<file path="src/rtl/ssd1963_rx_if.sv">
// Host-side 8080-style parallel bus of the SSD1963 target model.
// master = host driving the pads, slave = ssd1963_rx.
interface ssd1963_rx_if;
    logic       cs_n;
    logic       dc_n;
    logic       wr_n;
    logic       rd_n;
    logic [7:0] d_in;
    logic [7:0] d_out;
    logic       d_oe;

    modport master (output cs_n, dc_n, wr_n, rd_n, d_in, input d_out, d_oe);
    modport slave  (input cs_n, dc_n, wr_n, rd_n, d_in, output d_out, d_oe);
endinterface

</file>
<file path="src/rtl/ssd1963_rx.sv">
// SSD1963 8080-bus target: decodes the command/parameter stream into pixels with
// frame coordinates and answers power-mode reads. Define SSD1963_RX_RGB565_EN for 2-byte RGB565 pixels.
module ssd1963_rx #(
    parameter int X_W = 11,
    parameter int Y_W = 11
) (
    input  logic           clk,
    input  logic           reset,
    ssd1963_rx_if.slave    bus,
    output logic           pix_valid,
    output logic [X_W-1:0] pix_x,
    output logic [Y_W-1:0] pix_y,
    output logic [23:0]    pix_data,
    output logic           disp_on
);

    localparam logic [7:0] CMD_COL     = 8'h2A;
    localparam logic [7:0] CMD_PAGE    = 8'h2B;
    localparam logic [7:0] CMD_RAMWR   = 8'h2C;
    localparam logic [7:0] CMD_RAMCONT = 8'h3C;
    localparam logic [7:0] CMD_OFF     = 8'h28;
    localparam logic [7:0] CMD_ON      = 8'h29;
    localparam logic [7:0] CMD_PWR     = 8'h0A;

`ifdef SSD1963_RX_RGB565_EN
    localparam logic [1:0] PIX_LAST = 2'd1;

    function automatic logic [23:0] rgb565_to_888(input logic [15:0] v);
        return {v[15:11], v[15:13], v[10:5], v[10:9], v[4:0], v[4:2]};
    endfunction
`else
    localparam logic [1:0] PIX_LAST = 2'd2;
`endif

    typedef enum logic [1:0] {
        ST_IGNORE = 2'd0,
        ST_COL    = 2'd1,
        ST_PAGE   = 2'd2,
        ST_PIX    = 2'd3
    } state_t;

    logic [1:0]     cs_sync_r, dc_sync_r, wr_sync_r, rd_sync_r;
    logic [7:0]     d_reg_r, d_dly_r;
    logic           wr_prev_r, rd_prev_r, wr_armed_r;
    logic           wr_evt_r, rd_evt_r;
    logic [7:0]     hold_d_r;
    logic           hold_dc_r;
    logic           cs_s, dc_s, wr_s, rd_s;

    state_t         state_r;
    logic [X_W-1:0] sc_r, ec_r, x_r, x_nxt_s, x_start_s, x_end_s;
    logic [Y_W-1:0] sp_r, ep_r, y_r, y_nxt_s, y_start_s, y_end_s;
    logic [1:0]     par_cnt_r, pix_cnt_r;
    logic [23:0]    par_buf_r;
    logic [15:0]    pix_buf_r;
    logic [23:0]    pix_word_s;
    logic           rd_pwr_r;
    logic           pix_valid_r, disp_on_r, d_oe_r;
    logic [X_W-1:0] pix_x_r;
    logic [Y_W-1:0] pix_y_r;
    logic [23:0]    pix_data_r;
    logic [7:0]     d_out_r;

    assign cs_s = cs_sync_r[1];
    assign dc_s = dc_sync_r[1];
    assign wr_s = wr_sync_r[1];
    assign rd_s = rd_sync_r[1];

    // Synchronizers, write-byte capture and strobe edge events.
    // d is delayed twice so it lines up with the synchronized strobes.
    always_ff @(posedge clk) begin
        if (reset) begin
            cs_sync_r  <= 2'b11;
            dc_sync_r  <= 2'b11;
            wr_sync_r  <= 2'b11;
            rd_sync_r  <= 2'b11;
            d_reg_r    <= 8'h00;
            d_dly_r    <= 8'h00;
            wr_prev_r  <= 1'b1;
            rd_prev_r  <= 1'b1;
            wr_armed_r <= 1'b0;
            wr_evt_r   <= 1'b0;
            rd_evt_r   <= 1'b0;
            hold_d_r   <= 8'h00;
            hold_dc_r  <= 1'b1;
        end else begin
            cs_sync_r <= {cs_sync_r[0], bus.cs_n};
            dc_sync_r <= {dc_sync_r[0], bus.dc_n};
            wr_sync_r <= {wr_sync_r[0], bus.wr_n};
            rd_sync_r <= {rd_sync_r[0], bus.rd_n};
            d_reg_r   <= bus.d_in;
            d_dly_r   <= d_reg_r;
            wr_prev_r <= wr_s;
            rd_prev_r <= rd_s;
            if (!wr_s && !cs_s) begin
                hold_d_r   <= d_dly_r;
                hold_dc_r  <= dc_s;
                wr_armed_r <= 1'b1;
            end else if (wr_s && !wr_prev_r) begin
                wr_armed_r <= 1'b0;
            end else begin
                wr_armed_r <= wr_armed_r;
            end
            wr_evt_r <= wr_s && !wr_prev_r && wr_armed_r;
            // A read strobe overlapping a write is ignored.
            rd_evt_r <= !rd_s && rd_prev_r && !cs_s && wr_s;
        end
    end

    // Window parameters, next-pixel address and pixel word assembly.
    always_comb begin
        x_start_s = X_W'(par_buf_r[23:8]);
        x_end_s   = X_W'({par_buf_r[7:0], hold_d_r});
        y_start_s = Y_W'(par_buf_r[23:8]);
        y_end_s   = Y_W'({par_buf_r[7:0], hold_d_r});
        if (x_r == ec_r) begin
            x_nxt_s = sc_r;
            if (y_r == ep_r) begin
                y_nxt_s = sp_r;
            end else begin
                y_nxt_s = y_r + Y_W'(1'b1);
            end
        end else begin
            x_nxt_s = x_r + X_W'(1'b1);
            y_nxt_s = y_r;
        end
`ifdef SSD1963_RX_RGB565_EN
        pix_word_s = rgb565_to_888({pix_buf_r[7:0], hold_d_r});
`else
        pix_word_s = {pix_buf_r, hold_d_r};
`endif
    end

    // Command/parameter decoder FSM with registered pixel and read outputs.
    always_ff @(posedge clk) begin
        if (reset) begin
            state_r     <= ST_IGNORE;
            sc_r        <= {X_W{1'b0}};
            ec_r        <= {X_W{1'b1}};
            sp_r        <= {Y_W{1'b0}};
            ep_r        <= {Y_W{1'b1}};
            x_r         <= {X_W{1'b0}};
            y_r         <= {Y_W{1'b0}};
            par_cnt_r   <= 2'd0;
            pix_cnt_r   <= 2'd0;
            par_buf_r   <= 24'h000000;
            pix_buf_r   <= 16'h0000;
            rd_pwr_r    <= 1'b0;
            pix_valid_r <= 1'b0;
            pix_x_r     <= {X_W{1'b0}};
            pix_y_r     <= {Y_W{1'b0}};
            pix_data_r  <= 24'h000000;
            disp_on_r   <= 1'b0;
            d_oe_r      <= 1'b0;
            d_out_r     <= 8'h00;
        end else begin
            pix_valid_r <= 1'b0;
            if (wr_evt_r && !hold_dc_r) begin
                par_cnt_r <= 2'd0;
                pix_cnt_r <= 2'd0;
                rd_pwr_r  <= (hold_d_r == CMD_PWR);
                case (hold_d_r)
                    CMD_COL:     state_r <= ST_COL;
                    CMD_PAGE:    state_r <= ST_PAGE;
                    CMD_RAMWR: begin
                        state_r <= ST_PIX;
                        x_r     <= sc_r;
                        y_r     <= sp_r;
                    end
                    CMD_RAMCONT: state_r <= ST_PIX;
                    CMD_OFF: begin
                        disp_on_r <= 1'b0;
                        state_r   <= ST_IGNORE;
                    end
                    CMD_ON: begin
                        disp_on_r <= 1'b1;
                        state_r   <= ST_IGNORE;
                    end
                    default:     state_r <= ST_IGNORE;
                endcase
            end else if (wr_evt_r) begin
                case (state_r)
                    ST_COL, ST_PAGE: begin
                        if (par_cnt_r == 2'd3) begin
                            if (state_r == ST_COL) begin
                                sc_r <= x_start_s;
                                ec_r <= x_end_s;
                            end else begin
                                sp_r <= y_start_s;
                                ep_r <= y_end_s;
                            end
                            par_cnt_r <= 2'd0;
                            state_r   <= ST_IGNORE;
                        end else begin
                            par_buf_r <= {par_buf_r[15:0], hold_d_r};
                            par_cnt_r <= par_cnt_r + 2'd1;
                        end
                    end
                    ST_PIX: begin
                        if (pix_cnt_r == PIX_LAST) begin
                            pix_valid_r <= 1'b1;
                            pix_x_r     <= x_r;
                            pix_y_r     <= y_r;
                            pix_data_r  <= pix_word_s;
                            x_r         <= x_nxt_s;
                            y_r         <= y_nxt_s;
                            pix_cnt_r   <= 2'd0;
                        end else begin
                            pix_buf_r <= {pix_buf_r[7:0], hold_d_r};
                            pix_cnt_r <= pix_cnt_r + 2'd1;
                        end
                    end
                    default: state_r <= ST_IGNORE;
                endcase
            end else begin
                state_r <= state_r;
            end

            if (rd_evt_r) begin
                d_oe_r  <= 1'b1;
                d_out_r <= rd_pwr_r ? {5'b00000, disp_on_r, 2'b00} : 8'h00;
            end else if (rd_s || cs_s) begin
                d_oe_r <= 1'b0;
            end else begin
                d_oe_r <= d_oe_r;
            end
        end
    end

    assign pix_valid  = pix_valid_r;
    assign pix_x      = pix_x_r;
    assign pix_y      = pix_y_r;
    assign pix_data   = pix_data_r;
    assign disp_on    = disp_on_r;
    assign bus.d_out  = d_out_r;
    assign bus.d_oe   = d_oe_r;

endmodule

</file>
<file path="src/flat_wrapper.sv">
// flat-port wrapper written by rule: the top's interface ports become plain ports
module ssd1963_rx_flat 
#(
    parameter int X_W = 11,
    parameter int Y_W = 11
)
  (clk, reset, pix_valid, pix_x, pix_y, pix_data, disp_on, bus_cs_n, bus_dc_n, bus_wr_n, bus_rd_n, bus_d_in, bus_d_out, bus_d_oe);
  ssd1963_rx_if bus_i ();
  input  logic clk;
  input  logic reset;
  output logic pix_valid;
  output logic [X_W-1:0] pix_x;
  output logic [Y_W-1:0] pix_y;
  output logic [23:0] pix_data;
  output logic disp_on;
  input wire logic [$bits(bus_i.cs_n)-1:0] bus_cs_n;
  input wire logic [$bits(bus_i.dc_n)-1:0] bus_dc_n;
  input wire logic [$bits(bus_i.wr_n)-1:0] bus_wr_n;
  input wire logic [$bits(bus_i.rd_n)-1:0] bus_rd_n;
  input wire logic [$bits(bus_i.d_in)-1:0] bus_d_in;
  output wire logic [$bits(bus_i.d_out)-1:0] bus_d_out;
  output wire logic [$bits(bus_i.d_oe)-1:0] bus_d_oe;
  assign bus_i.cs_n = bus_cs_n;
  assign bus_i.dc_n = bus_dc_n;
  assign bus_i.wr_n = bus_wr_n;
  assign bus_i.rd_n = bus_rd_n;
  assign bus_i.d_in = bus_d_in;
  assign bus_d_out = bus_i.d_out;
  assign bus_d_oe = bus_i.d_oe;
  ssd1963_rx #(.X_W(X_W), .Y_W(Y_W)) u_core (.clk(clk), .reset(reset), .bus(bus_i), .pix_valid(pix_valid), .pix_x(pix_x), .pix_y(pix_y), .pix_data(pix_data), .disp_on(disp_on));
endmodule
</file>
<file path="config.mk">
export PLATFORM = ihp-sg13g2
export DESIGN_NAME = ssd1963_rx_flat
export DESIGN_NICKNAME = d
export VERILOG_FILES = /design/src/rtl/ssd1963_rx_if.sv /design/src/rtl/ssd1963_rx.sv /design/src/flat_wrapper.sv
export SDC_FILE = /design/constraint.sdc
export NUM_CORES = 1
export LEC_CHECK = 0
export ABC_CLOCK_PERIOD_IN_PS = 2600
export BUFFER_PORTS_ARGS = -buffer_cell sg13g2_buf_2
export CORE_ASPECT_RATIO = 1.25
export CORE_MARGIN = 25
export CORE_UTILIZATION = 64
export DETAILED_ROUTE_END_ITERATION = 16
export PLACE_DENSITY = 0.88
export SETUP_SLACK_MARGIN = 0.4
export SLEW_MARGIN = 30
export SYNTH_ARGS = -nofsm -noshare
export SYNTH_HDL_FRONTEND = slang
export SYNTH_SLANG_ARGS = --single-unit
</file>
<file path="constraint.sdc">
create_clock -name clk -period 2.6 [get_ports clk]
set_input_delay 0.39 -clock clk [delete_from_list [all_inputs] [get_ports clk]]
set_output_delay 0.39 -clock clk [all_outputs]
set_load 0.03 [all_outputs]
</file>
==> impl_metrics.py, run 1 <==
metrics = {
    "run_status": {
        "status": "finished, violations left",
        "violations": "fanout limit",
    },
    "critical_path": {
        "crit_type": "register to register",
        "critPathMaxFanout": 8,
        "end_kind": "register",
        "arrival_ns": 2.25,
        "required_ns": 2.85,
        "worst_setup_path_start_kind": "register",
    },
    "detailed_routing": {
        "drcViolationCount": 0,
        "dr.pass1.iters": 5,
        "wire_per_inst_um": 23.5,
        "num_vias": 7377,
        "via_per_inst": 5.67,
        "drtAntennaViolNets": 0,
        "drt_wl_total_mm": 30.5,
        "drtIter0Drc": 516,
    },
    "synthesis": {
        "yosysMostFrequentCell": "nand2_1",
        "yosys.area.top_type": "dfrbpq_1",
        "syn_avg_cell_area_um2": 16.7,
        "synth-seq-cells": 196,
        "yosysUniqueCellTypes": 33,
        "synth.cell_area_mm2": 0.0167,
        "ys_top_cells_by_count": "288 x nand2_1, 196 x dfrbpq_1, 131 x a21oi_1",
        "yosys-top-cells-area": "dfrbpq_1 58%, nand2_1 13%, a21oi_1 7.1%, buf_1 2.9%, nand3_1 2.8%",
        "ys_seq_area_frac": 0.576,
        "ys.flop_type": "dfrbpq_1",
        "yosysTopAreaCellShare": 0.576,
        "syn_inst": 995,
        "ys_warn_count": 1,
    },
    "timing": {
        "tightest_slew_ns": 0.451,
        "rsz0062_at_grt": "no",
        "finalHoldViolations": 0,
        "holdWs_ns": 0.178,
        "finalWorstSetupSlack_ns": 0.597,
        "setup_tns_ns": 0,
        "slew_headroom": 0.820,
        "drv_fanout": 1,
        "slew_violations": 0,
        "fin_crit_sh": 0.770,
        "fin_skew_ns": 0.00934,
        "max_freq_ghz": 0.499,
        "finalSetupViolCount": 0,
        "period_needed_ns": 2.00,
    },
    "floorplanning": {
        "die_h_um": 230,
        "rows": 47,
        "die_width_um": 194,
        "tapCellCount": 0,
        "start_util": 0.654,
        "core_mm2": 0.0255,
        "die_area_mm2": 0.0448,
        "io_pins": 71,
    },
    "clocking": {
        "cts.sinks": 196,
        "insertion_delay_ns": 0.37,
        "clockBufferDepth": 3,
        "post_cts_resized": 0,
        "clkSlewWorstSetupHoldPaths_ns": 0.03,
        "ctsHtreeMaxLevel": 5,
        "postCtsSetupRepairBufs": 0,
        "hold_buffers": 0,
        "cts-root-buf": "buf_8",
        "cts_buffers": 49,
        "cts_tree": "done",
    },
    "global_route": {
        "grtUsagemetal2": 0.246,
        "antenna_found_initial": 0,
        "grt_max_degree": 17,
        "use_metal3": 0.123,
        "metal4_usage": 0.00599,
        "track_usage": 0.0907,
        "top_usage_layer": "Metal2",
        "grt_overflow": 0,
        "grt_pass1_vias": 7235,
        "grt_pass1_wl_mm": 47.9,
    },
    "power_and_ir_drop": {
        "total_power_uw": 6900,
        "peakVddDrop_uv": 15900,
        "p_per_area_mw_per_mm2": 346,
        "cellLeakagePower_uw": 0.468,
    },
    "layout": {
        "drive_above_1_share": 0.0915,
        "fin_util": 0.783,
        "area_growth_pct": 19.9,
        "num_antenna_cells": 0,
        "num-nets-final": 1312,
    },
    "hold_path": {
        "hp-class": "primary input to register",
    },
    "placed_design": {
        "dp_slack_ns": 0.642,
        "io_buffers": 63,
        "place.gp.congestion": 0.482,
        "hpwl_mm": 22.8,
    },
    "flow_run": {
        "drv_cap": 0,
    },
}
## where the power goes
| part | total (uW) | switching [uW] | internal [uW] |
|---|---|---|---|
| logic | 117 | 86.9 | 29.7 |
| clock network | 2730 | 897 | 1830 |
| registers | 4060 | 14.3 | 4050 |
## layout make-up
type,instances,area (um2)
fillers,1036,5520
clock inverters,4,21.8
repair buffers,145,1170
tie cells,203,1470
flip-flops and latches,196,9600
inverters,30,163
multi-input cells,673,6040
clock buffers,49,1500
## logic make-up after synthesis
| family | Yosys count | share of synthesized area |
|---|---|---|
| buffers and inverters | 124 | 0.0602 |
| muxes | 14 | 0.0152 |
| other | 2 | 0.000871 |
| AOI/OAI and AO/OA | 169 | 0.0983 |
| and+or+nand+nor | 465 | 0.227 |
| xor gates and xnor gates | 25 | 0.0218 |
| DFF | 196 | 0.576 |
## stage by stage
step	instance area, um2	std cells
after floorplan	18100	1196
after global placement	18400	1247
after detailed placement	18400	1247
after CTS	20000	1300
after global routing	20000	1300
final	20000	1300
## cells in the final DEF (no fill, tap or decap), drive strengths merged
master and count:
a21oi 133, o21ai 14, or4 1, nand3b 4
buf 194, and4 4, a21o 12, nand3 52
inv 34, nor2 28, nor4 8, and3 1
nor3 14, a22oi 1, tielo 7, nand2b 5
nand4 19, xor2 25, nand2 288, nor2b 21
dfrbpq 196, and2 7, or2 13, mux2 14
tiehi 196, a221oi 9
## registers in the layout, indices dropped and copies added, names as in the netlist, 11 cells and up
| signal | cells |
|---|---|
| u_core.pix_data | 24 |
| u_core.par_buf_r | 19 |
| u_core.pix_buf_r | 16 |
| u_core.ec_r | 11 |
| u_core.ep_r | 11 |
| u_core.pix_x | 11 |
| u_core.pix_y | 11 |
| u_core.sc_r | 11 |
| u_core.sp_r | 11 |
| u_core.x_r | 11 |
| u_core.y_r | 11 |
## worst max-delay path, stage by stage (launching register included)
cell	delay, ns
dfrbpq_1	0.24
buf_1	0.17
nand4_1	0.19
nor2_1	0.35
buf_1	0.24
a21oi_2	0.12
a21oi_2	0.13
and2_1	0.14
buf_1	0.17
a21o_1	0.15
## worst paths after layout
kind	from	endpoint	slack, ns	cells past startpoint
max	u_core.wr_evt_r	u_core.y_r[7]	0.60	9
min	bus_d_in[5]	u_core.d_reg_r[5]	0.18	2
max reg2reg	u_core.wr_evt_r	u_core.y_r[7]	0.60	9
min reg2reg	u_core.d_reg_r[3]	u_core.d_dly_r[3]	0.25	1
## per-layer routing
layer	part of all wire	vias up	wire length (um)
Metal5	0.0013	-	39
Metal4	0.064	8	1950
Metal3	0.38	301	11600
Metal1	-	3830	-
Metal2	0.56	3238	17000
Note: power is estimated with default switching activity, not from simulation.
==> run 2, diff against run 1 <==
- ABC_CLOCK_PERIOD_IN_PS: 2600 -> 2000
- CORE_UTILIZATION: 64 -> 59
- PLACE_DENSITY: 0.88 -> 0.82
- clock period: 2.6 -> 2 ns (I/O delays scaled with it)
==> impl_metrics.py, run 2 (synthesized netlist as in run 1, its figures left out) <==
metrics = {
    "run_status": {
        "status": "finished, violations left",
        "violations": "fanout limit",
    },
    "global_route": {
        "grt_overflow": 0,
        "track_usage": 0.0848,
        "grt_pass1_wl_mm": 47.5,
        "grt_pass1_vias": 7307,
        "grt_max_degree": 17,
        "antenna_found_initial": 0,
    },
    "placed_design": {
        "io_buffers": 63,
        "dp_slack_ns": 0.324,
        "place_area_mm2": 0.0185,
        "place.gp.congestion": 0.511,
        "hpwl_mm": 22.4,
    },
    "timing": {
        "finalSetupViolCount": 0,
        "slew_violations": 0,
        "max_freq_ghz": 0.678,
        "finalWorstSetupSlack_ns": 0.526,
        "drv_fanout": 1,
        "fin_skew_ns": 0.00687,
        "rsz0062_at_grt": "no",
        "setup_tns_ns": 0,
        "fin_crit_sh": 0.737,
        "holdWs_ns": 0.0794,
        "slew_headroom": 0.858,
        "finalHoldViolations": 0,
        "tightest_slew_ns": 0.357,
        "period_needed_ns": 1.47,
    },
    "floorplanning": {
        "rows": 49,
        "tapCellCount": 0,
        "die_area_mm2": 0.0477,
        "start_util": 0.601,
        "die_h_um": 238,
        "die_width_um": 200,
        "core_mm2": 0.0277,
        "io_pins": 71,
    },
    "detailed_routing": {
        "drtAntennaViolNets": 0,
        "via_per_inst": 5.47,
        "drtIter0Drc": 431,
        "dr.pass1.iters": 5,
        "wire_per_inst_um": 22.3,
        "drt_wl_total_mm": 29.5,
        "num_vias": 7207,
        "drcViolationCount": 0,
    },
    "power_and_ir_drop": {
        "power.switching_uw": 1290,
        "p_per_area_mw_per_mm2": 445,
        "combPwrFrac": 0.017,
        "internal_power_uw": 7680,
        "cellLeakagePower_uw": 0.585,
        "sw_frac_of_total": 0.144,
        "power.share.clock": 0.395,
        "peakVddDrop_uv": 10800,
        "pwr-share-seq": 0.589,
    },
    "critical_path": {
        "timing.rr.start": "u_core.x_r[2]",
        "required_ns": 2.24,
        "crit_type": "register to register",
        "slowest_stage": "dfrbpq_1",
        "worstSetupEndpoint": "u_core.x_r[0]",
        "critPathMaxFanout": 8,
        "path_cells": "xor2_1 -> nor4_2 -> nand3_1 -> buf_4 -> nand2_1 -> buf_1 -> mux2_1 -> a21oi_1",
        "worst_setup_path_start_kind": "register",
        "regToRegSetupSlack_ns": 0.53,
        "arrival_ns": 1.72,
        "reg2reg_to": "u_core.x_r[0]",
        "slowest_delay_ns": 0.23,
        "crit_start": "u_core.x_r[2]",
        "r2r_cells": 8,
        "end_kind": "register",
    },
    "layout": {
        "area_growth_pct": 21.0,
        "final_cell_mix": "287 x nand2_1, 196 x dfrbpq_1, 196 x tiehi",
        "largest_register_ffs": 24,
        "drive_above_1_share": 0.100,
        "fin_util": 0.727,
        "stdcell_area_mm2": 0.0202,
        "num-nets-final": 1330,
        "num_antenna_cells": 0,
        "mostFrequentLayoutCell": "nand2_1",
    },
    "flow_run": {
        "drv_cap": 0,
    },
    "clocking": {
        "ctsHtreeMaxLevel": 5,
        "cts-root-buf": "buf_8",
        "cts.sinks": 196,
        "clkSlewWorstSetupHoldPaths_ns": 0.03,
        "insertion_delay_ns": 0.37,
        "clockBufferDepth": 3,
        "cts_tree": "done",
        "cts_buffers": 49,
    },
    "hold_path": {
        "hp-class": "primary input to register",
    },
}
## run 2: cell count changes in the layout (fill, tap and decap cells not counted)
cell	change
a21o_1	-1
buf_2	+6
nor2_1	-1
nor3_1	-1
nor4_2	+1
a21o_2	+1
buf_1	+10
buf_4	+2
nand2_2	+1
nor4_1	-1
nor3_2	+1
nand2_1	-1
nor2_2	+1
## run 2: worst min-delay path by stage
stage	slack (ns)	depth (start not counted)	startpoint	end
floorplan	0.25	1	u_core.d_reg_r[0]	u_core.d_dly_r[0]
global placement	0.25	1	u_core.d_reg_r[1]	u_core.d_dly_r[1]
detailed placement	0.25	1	u_core.d_reg_r[0]	u_core.d_dly_r[0]
CTS	0.05	2	bus_d_in[6]	u_core.d_reg_r[6]
global route	0.05	2	bus_d_in[6]	u_core.d_reg_r[6]
finish	0.08	2	bus_d_in[6]	u_core.d_reg_r[6]
## run 2: timing repair
action	CTS	global route
setup buffers	3	6
pin swaps	2	4
gates cloned	0	0
hold buffers	0	0
endpoints found under the setup margin	24	40
gates resized for setup	3	8
## run 2: worst max-delay path: cells and delay by family (launching register included)
| kind | cells | cell delay [ns] |
|---|---|---|
| AO/OA/AOI/OAI | 1 | 0.07 |
| XOR/XNOR | 1 | 0.13 |
| buffers and inverters | 2 | 0.31 |
| flip-flops | 1 | 0.23 |
| multiplexers | 1 | 0.21 |
| AND/OR/NAND/NOR | 3 | 0.39 |
## run 2: cell type report
cell class | instances | area [um2]
clock buffers | 49 | 1500
clock inverters | 4 | 21.8
fillers | 1246 | 7580
inverters | 30 | 163
multi-input cells | 673 | 6070
flip-flops and latches | 196 | 9600
tie cells | 203 | 1470
repair buffers | 163 | 1320
## run 2: through the flow
step	cells	power (uW)
floorplan	1196	5430
global placement	1256	5460
detailed placement	1256	5460
CTS	1312	8990
global route	1318	9190
finish	1318	8970
## run 2: power groups by stage
stage                     sequential (uW)  combinational, uW  clock (uW)
final                                5280                152        3540
after global routing                 5280                174        3740
after CTS                            5280                142        3570
after detailed placement             5320                142           0
after global placement               5320                139           0
after floorplan                      5310                121           0
## run 2: per-layer routing
| layer | track usage | up-vias | wire (um) |
|---|---|---|---|
| Metal5 | 0 | - | 0 |
| Metal4 | 0.00373 | 0 | 1420 |
| Metal3 | 0.122 | 189 | 11800 |
| Metal2 | 0.223 | 3146 | 16300 |
| Metal1 | - | 3872 | - |
==> run 3, diff against run 2 <==
- ABC_CLOCK_PERIOD_IN_PS: 2000 -> 1200
- CORE_UTILIZATION: 59 -> 54
- PLACE_DENSITY: 0.82 -> 0.79
- clock period: 2 -> 1.2 ns (I/O delays scaled with it)
==> impl_metrics.py, run 3 (synthesized netlist as in run 1, its figures left out) <==
metrics = {
    "run_status": {
        "status": "finished, violations left",
        "violations": "fanout limit, setup timing",
    },
    "timing": {
        "period_needed_ns": 1.41,
        "max_freq_ghz": 0.711,
        "holdWs_ns": 0.0801,
        "drv_fanout": 1,
        "slew_headroom": 0.860,
        "fin_skew_ns": 0.0146,
        "finalHoldViolations": 0,
        "finalSetupViolCount": 109,
        "slew_violations": 0,
        "fin_crit_sh": 1.17,
        "rsz0062_at_grt": "yes",
        "tightest_slew_ns": 0.350,
        "finalWorstSetupSlack_ns": -0.207,
    },
    "floorplanning": {
        "die_area_mm2": 0.0510,
        "rows": 51,
        "io_pins": 71,
        "die_h_um": 246,
        "tapCellCount": 0,
        "start_util": 0.552,
        "die_width_um": 207,
        "core_mm2": 0.0302,
    },
    "critical_path": {
        "required_ns": 1.42,
        "cpMostUsedCell": "buf_2",
        "worst_setup_path_start_kind": "register",
        "end_kind": "register",
        "crit_type": "register to register",
        "slowest_delay_ns": 0.20,
        "path_cells": "nand2b_2 -> nor4_2 -> buf_1 -> buf_2 -> a21o_2 -> buf_2 -> nand2_2 -> o21ai_1",
        "arrival_ns": 1.62,
        "critPathMaxFanout": 5,
        "crit_family": "simple AND/OR/NAND/NOR gates",
        "slowest_stage": "dfrbpq_2",
        "cp_num_buf_inv": 3,
    },
    "clocking": {
        "cts.sinks": 196,
        "insertion_delay_ns": 0.39,
        "cts_tree": "done",
        "clkSlewWorstSetupHoldPaths_ns": 0.03,
        "cts_buffers": 49,
        "ctsHtreeMaxLevel": 5,
        "clockBufferDepth": 3,
        "cts-root-buf": "buf_8",
    },
    "global_route": {
        "grt_pass1_wl_mm": 62.7,
        "grt_pass1_vias": 8745,
        "track_usage": 0.107,
        "antenna_found_initial": 0,
        "grt_max_degree": 17,
        "grt_overflow": 0,
    },
    "detailed_routing": {
        "drt_wl_total_mm": 47.6,
        "dr.pass1.iters": 5,
        "drtIter0Drc": 830,
        "wire_per_inst_um": 31.1,
        "wl_metal2_mm": 25.6,
        "via_per_inst": 6.08,
        "num_vias": 9315,
        "drcViolationCount": 0,
        "drtAntennaViolNets": 0,
        "wl_metal3_mm": 16.0,
        "dr_wl_metal4_mm": 5.89,
    },
    "layout": {
        "regArea_mm2": 0.00972,
        "num_antenna_cells": 0,
        "num-nets-final": 1543,
        "drive_above_1_share": 0.407,
        "largest_register_ffs": 24,
        "stdcell_count": 1532,
        "mostFrequentLayoutCell": "tiehi",
        "area_growth_pct": 55.5,
        "n_fill_cell": 853,
        "final_cell_mix": "196 x tiehi, 187 x nand2_2, 187 x buf_1",
        "stdcell_area_mm2": 0.0259,
        "fin_util": 0.859,
        "multi_input_area_mm2": 0.00745,
    },
    "placed_design": {
        "hpwl_mm": 24.2,
        "io_buffers": 63,
        "place.gp.congestion": 0.490,
        "dpl.cell_count": 1348,
        "place_area_mm2": 0.0197,
    },
    "power_and_ir_drop": {
        "total_power_uw": 15300,
        "cellLeakagePower_uw": 0.560,
        "peakVddDrop_uv": 9460,
        "p_per_area_mw_per_mm2": 591,
    },
    "hold_path": {
        "hp-class": "primary input to register",
    },
    "flow_run": {
        "drv_cap": 0,
    },
}
run 3: cell types whose count changed in the layout (fill, tap and decap cells not counted), sizes merged:
cell,previous run,this run
buf,212,414
dlygate4sd3,0,12
run 3: layout make-up:
| type | instances | share of cell area |
|---|---|---|
| clock inverter | 4 | 0.000840 |
| inverter | 30 | 0.00707 |
| multi-input combinational | 673 | 0.287 |
| tie | 203 | 0.0568 |
| clock buffer | 50 | 0.0583 |
| timing repair buffer | 376 | 0.215 |
| sequential | 196 | 0.375 |
run 3: worst min-delay path: cells and delay by family:
kind | cells | cell delay, ns
compound gates | 1 | 0.05
buf+inv | 2 | 0.19
run 3: final timing paths:
path	to	from	slack [ns]	cells past startpoint
worst min-delay path	u_core.state_r[1]	reset	0.08	3
worst min register to register	u_core.d_dly_r[7]	u_core.d_reg_r[7]	0.26	1
worst max register to register	u_core.x_r[10]	u_core.hold_dc_r	-0.21	8
worst max-delay path	u_core.x_r[10]	u_core.hold_dc_r	-0.21	8
run 3: metal layers:
layer | GRT usage | part of all wire
Metal5 | 0 | 0.0018
Metal4 | 0.00987 | 0.12
Metal3 | 0.139 | 0.34
Metal2 | 0.295 | 0.54
run 3: report_power, final:
| group | total, uW | switching, uW | internal [uW] |
|---|---|---|---|
| sequential | 8790 | 19.2 | 8770 |
| clock | 6150 | 2170 | 3980 |
| combinational | 381 | 272 | 109 |
run 3: what timing repair did:
item / CTS / global route
pin swaps: 89 / 82
endpoints found under the setup margin: 214 / 214
hold buffers: 12 / 0
hold endpoints to repair: 12 / 0
setup buffers: 67 / 51
gates resized for setup: 484 / 122
run 3: per-stage QoR:
| stage | setup TNS, ns | worst slack, ns |
|---|---|---|
| after floorplan | -0.429 | -0.0413 |
| after detailed placement | -4.31 | -0.165 |
| after global routing | -11.15 | -0.239 |
| final | -6.55 | -0.207 |
| after CTS | -1.11 | -0.0848 |
| after global placement | -1.91 | -0.109 |
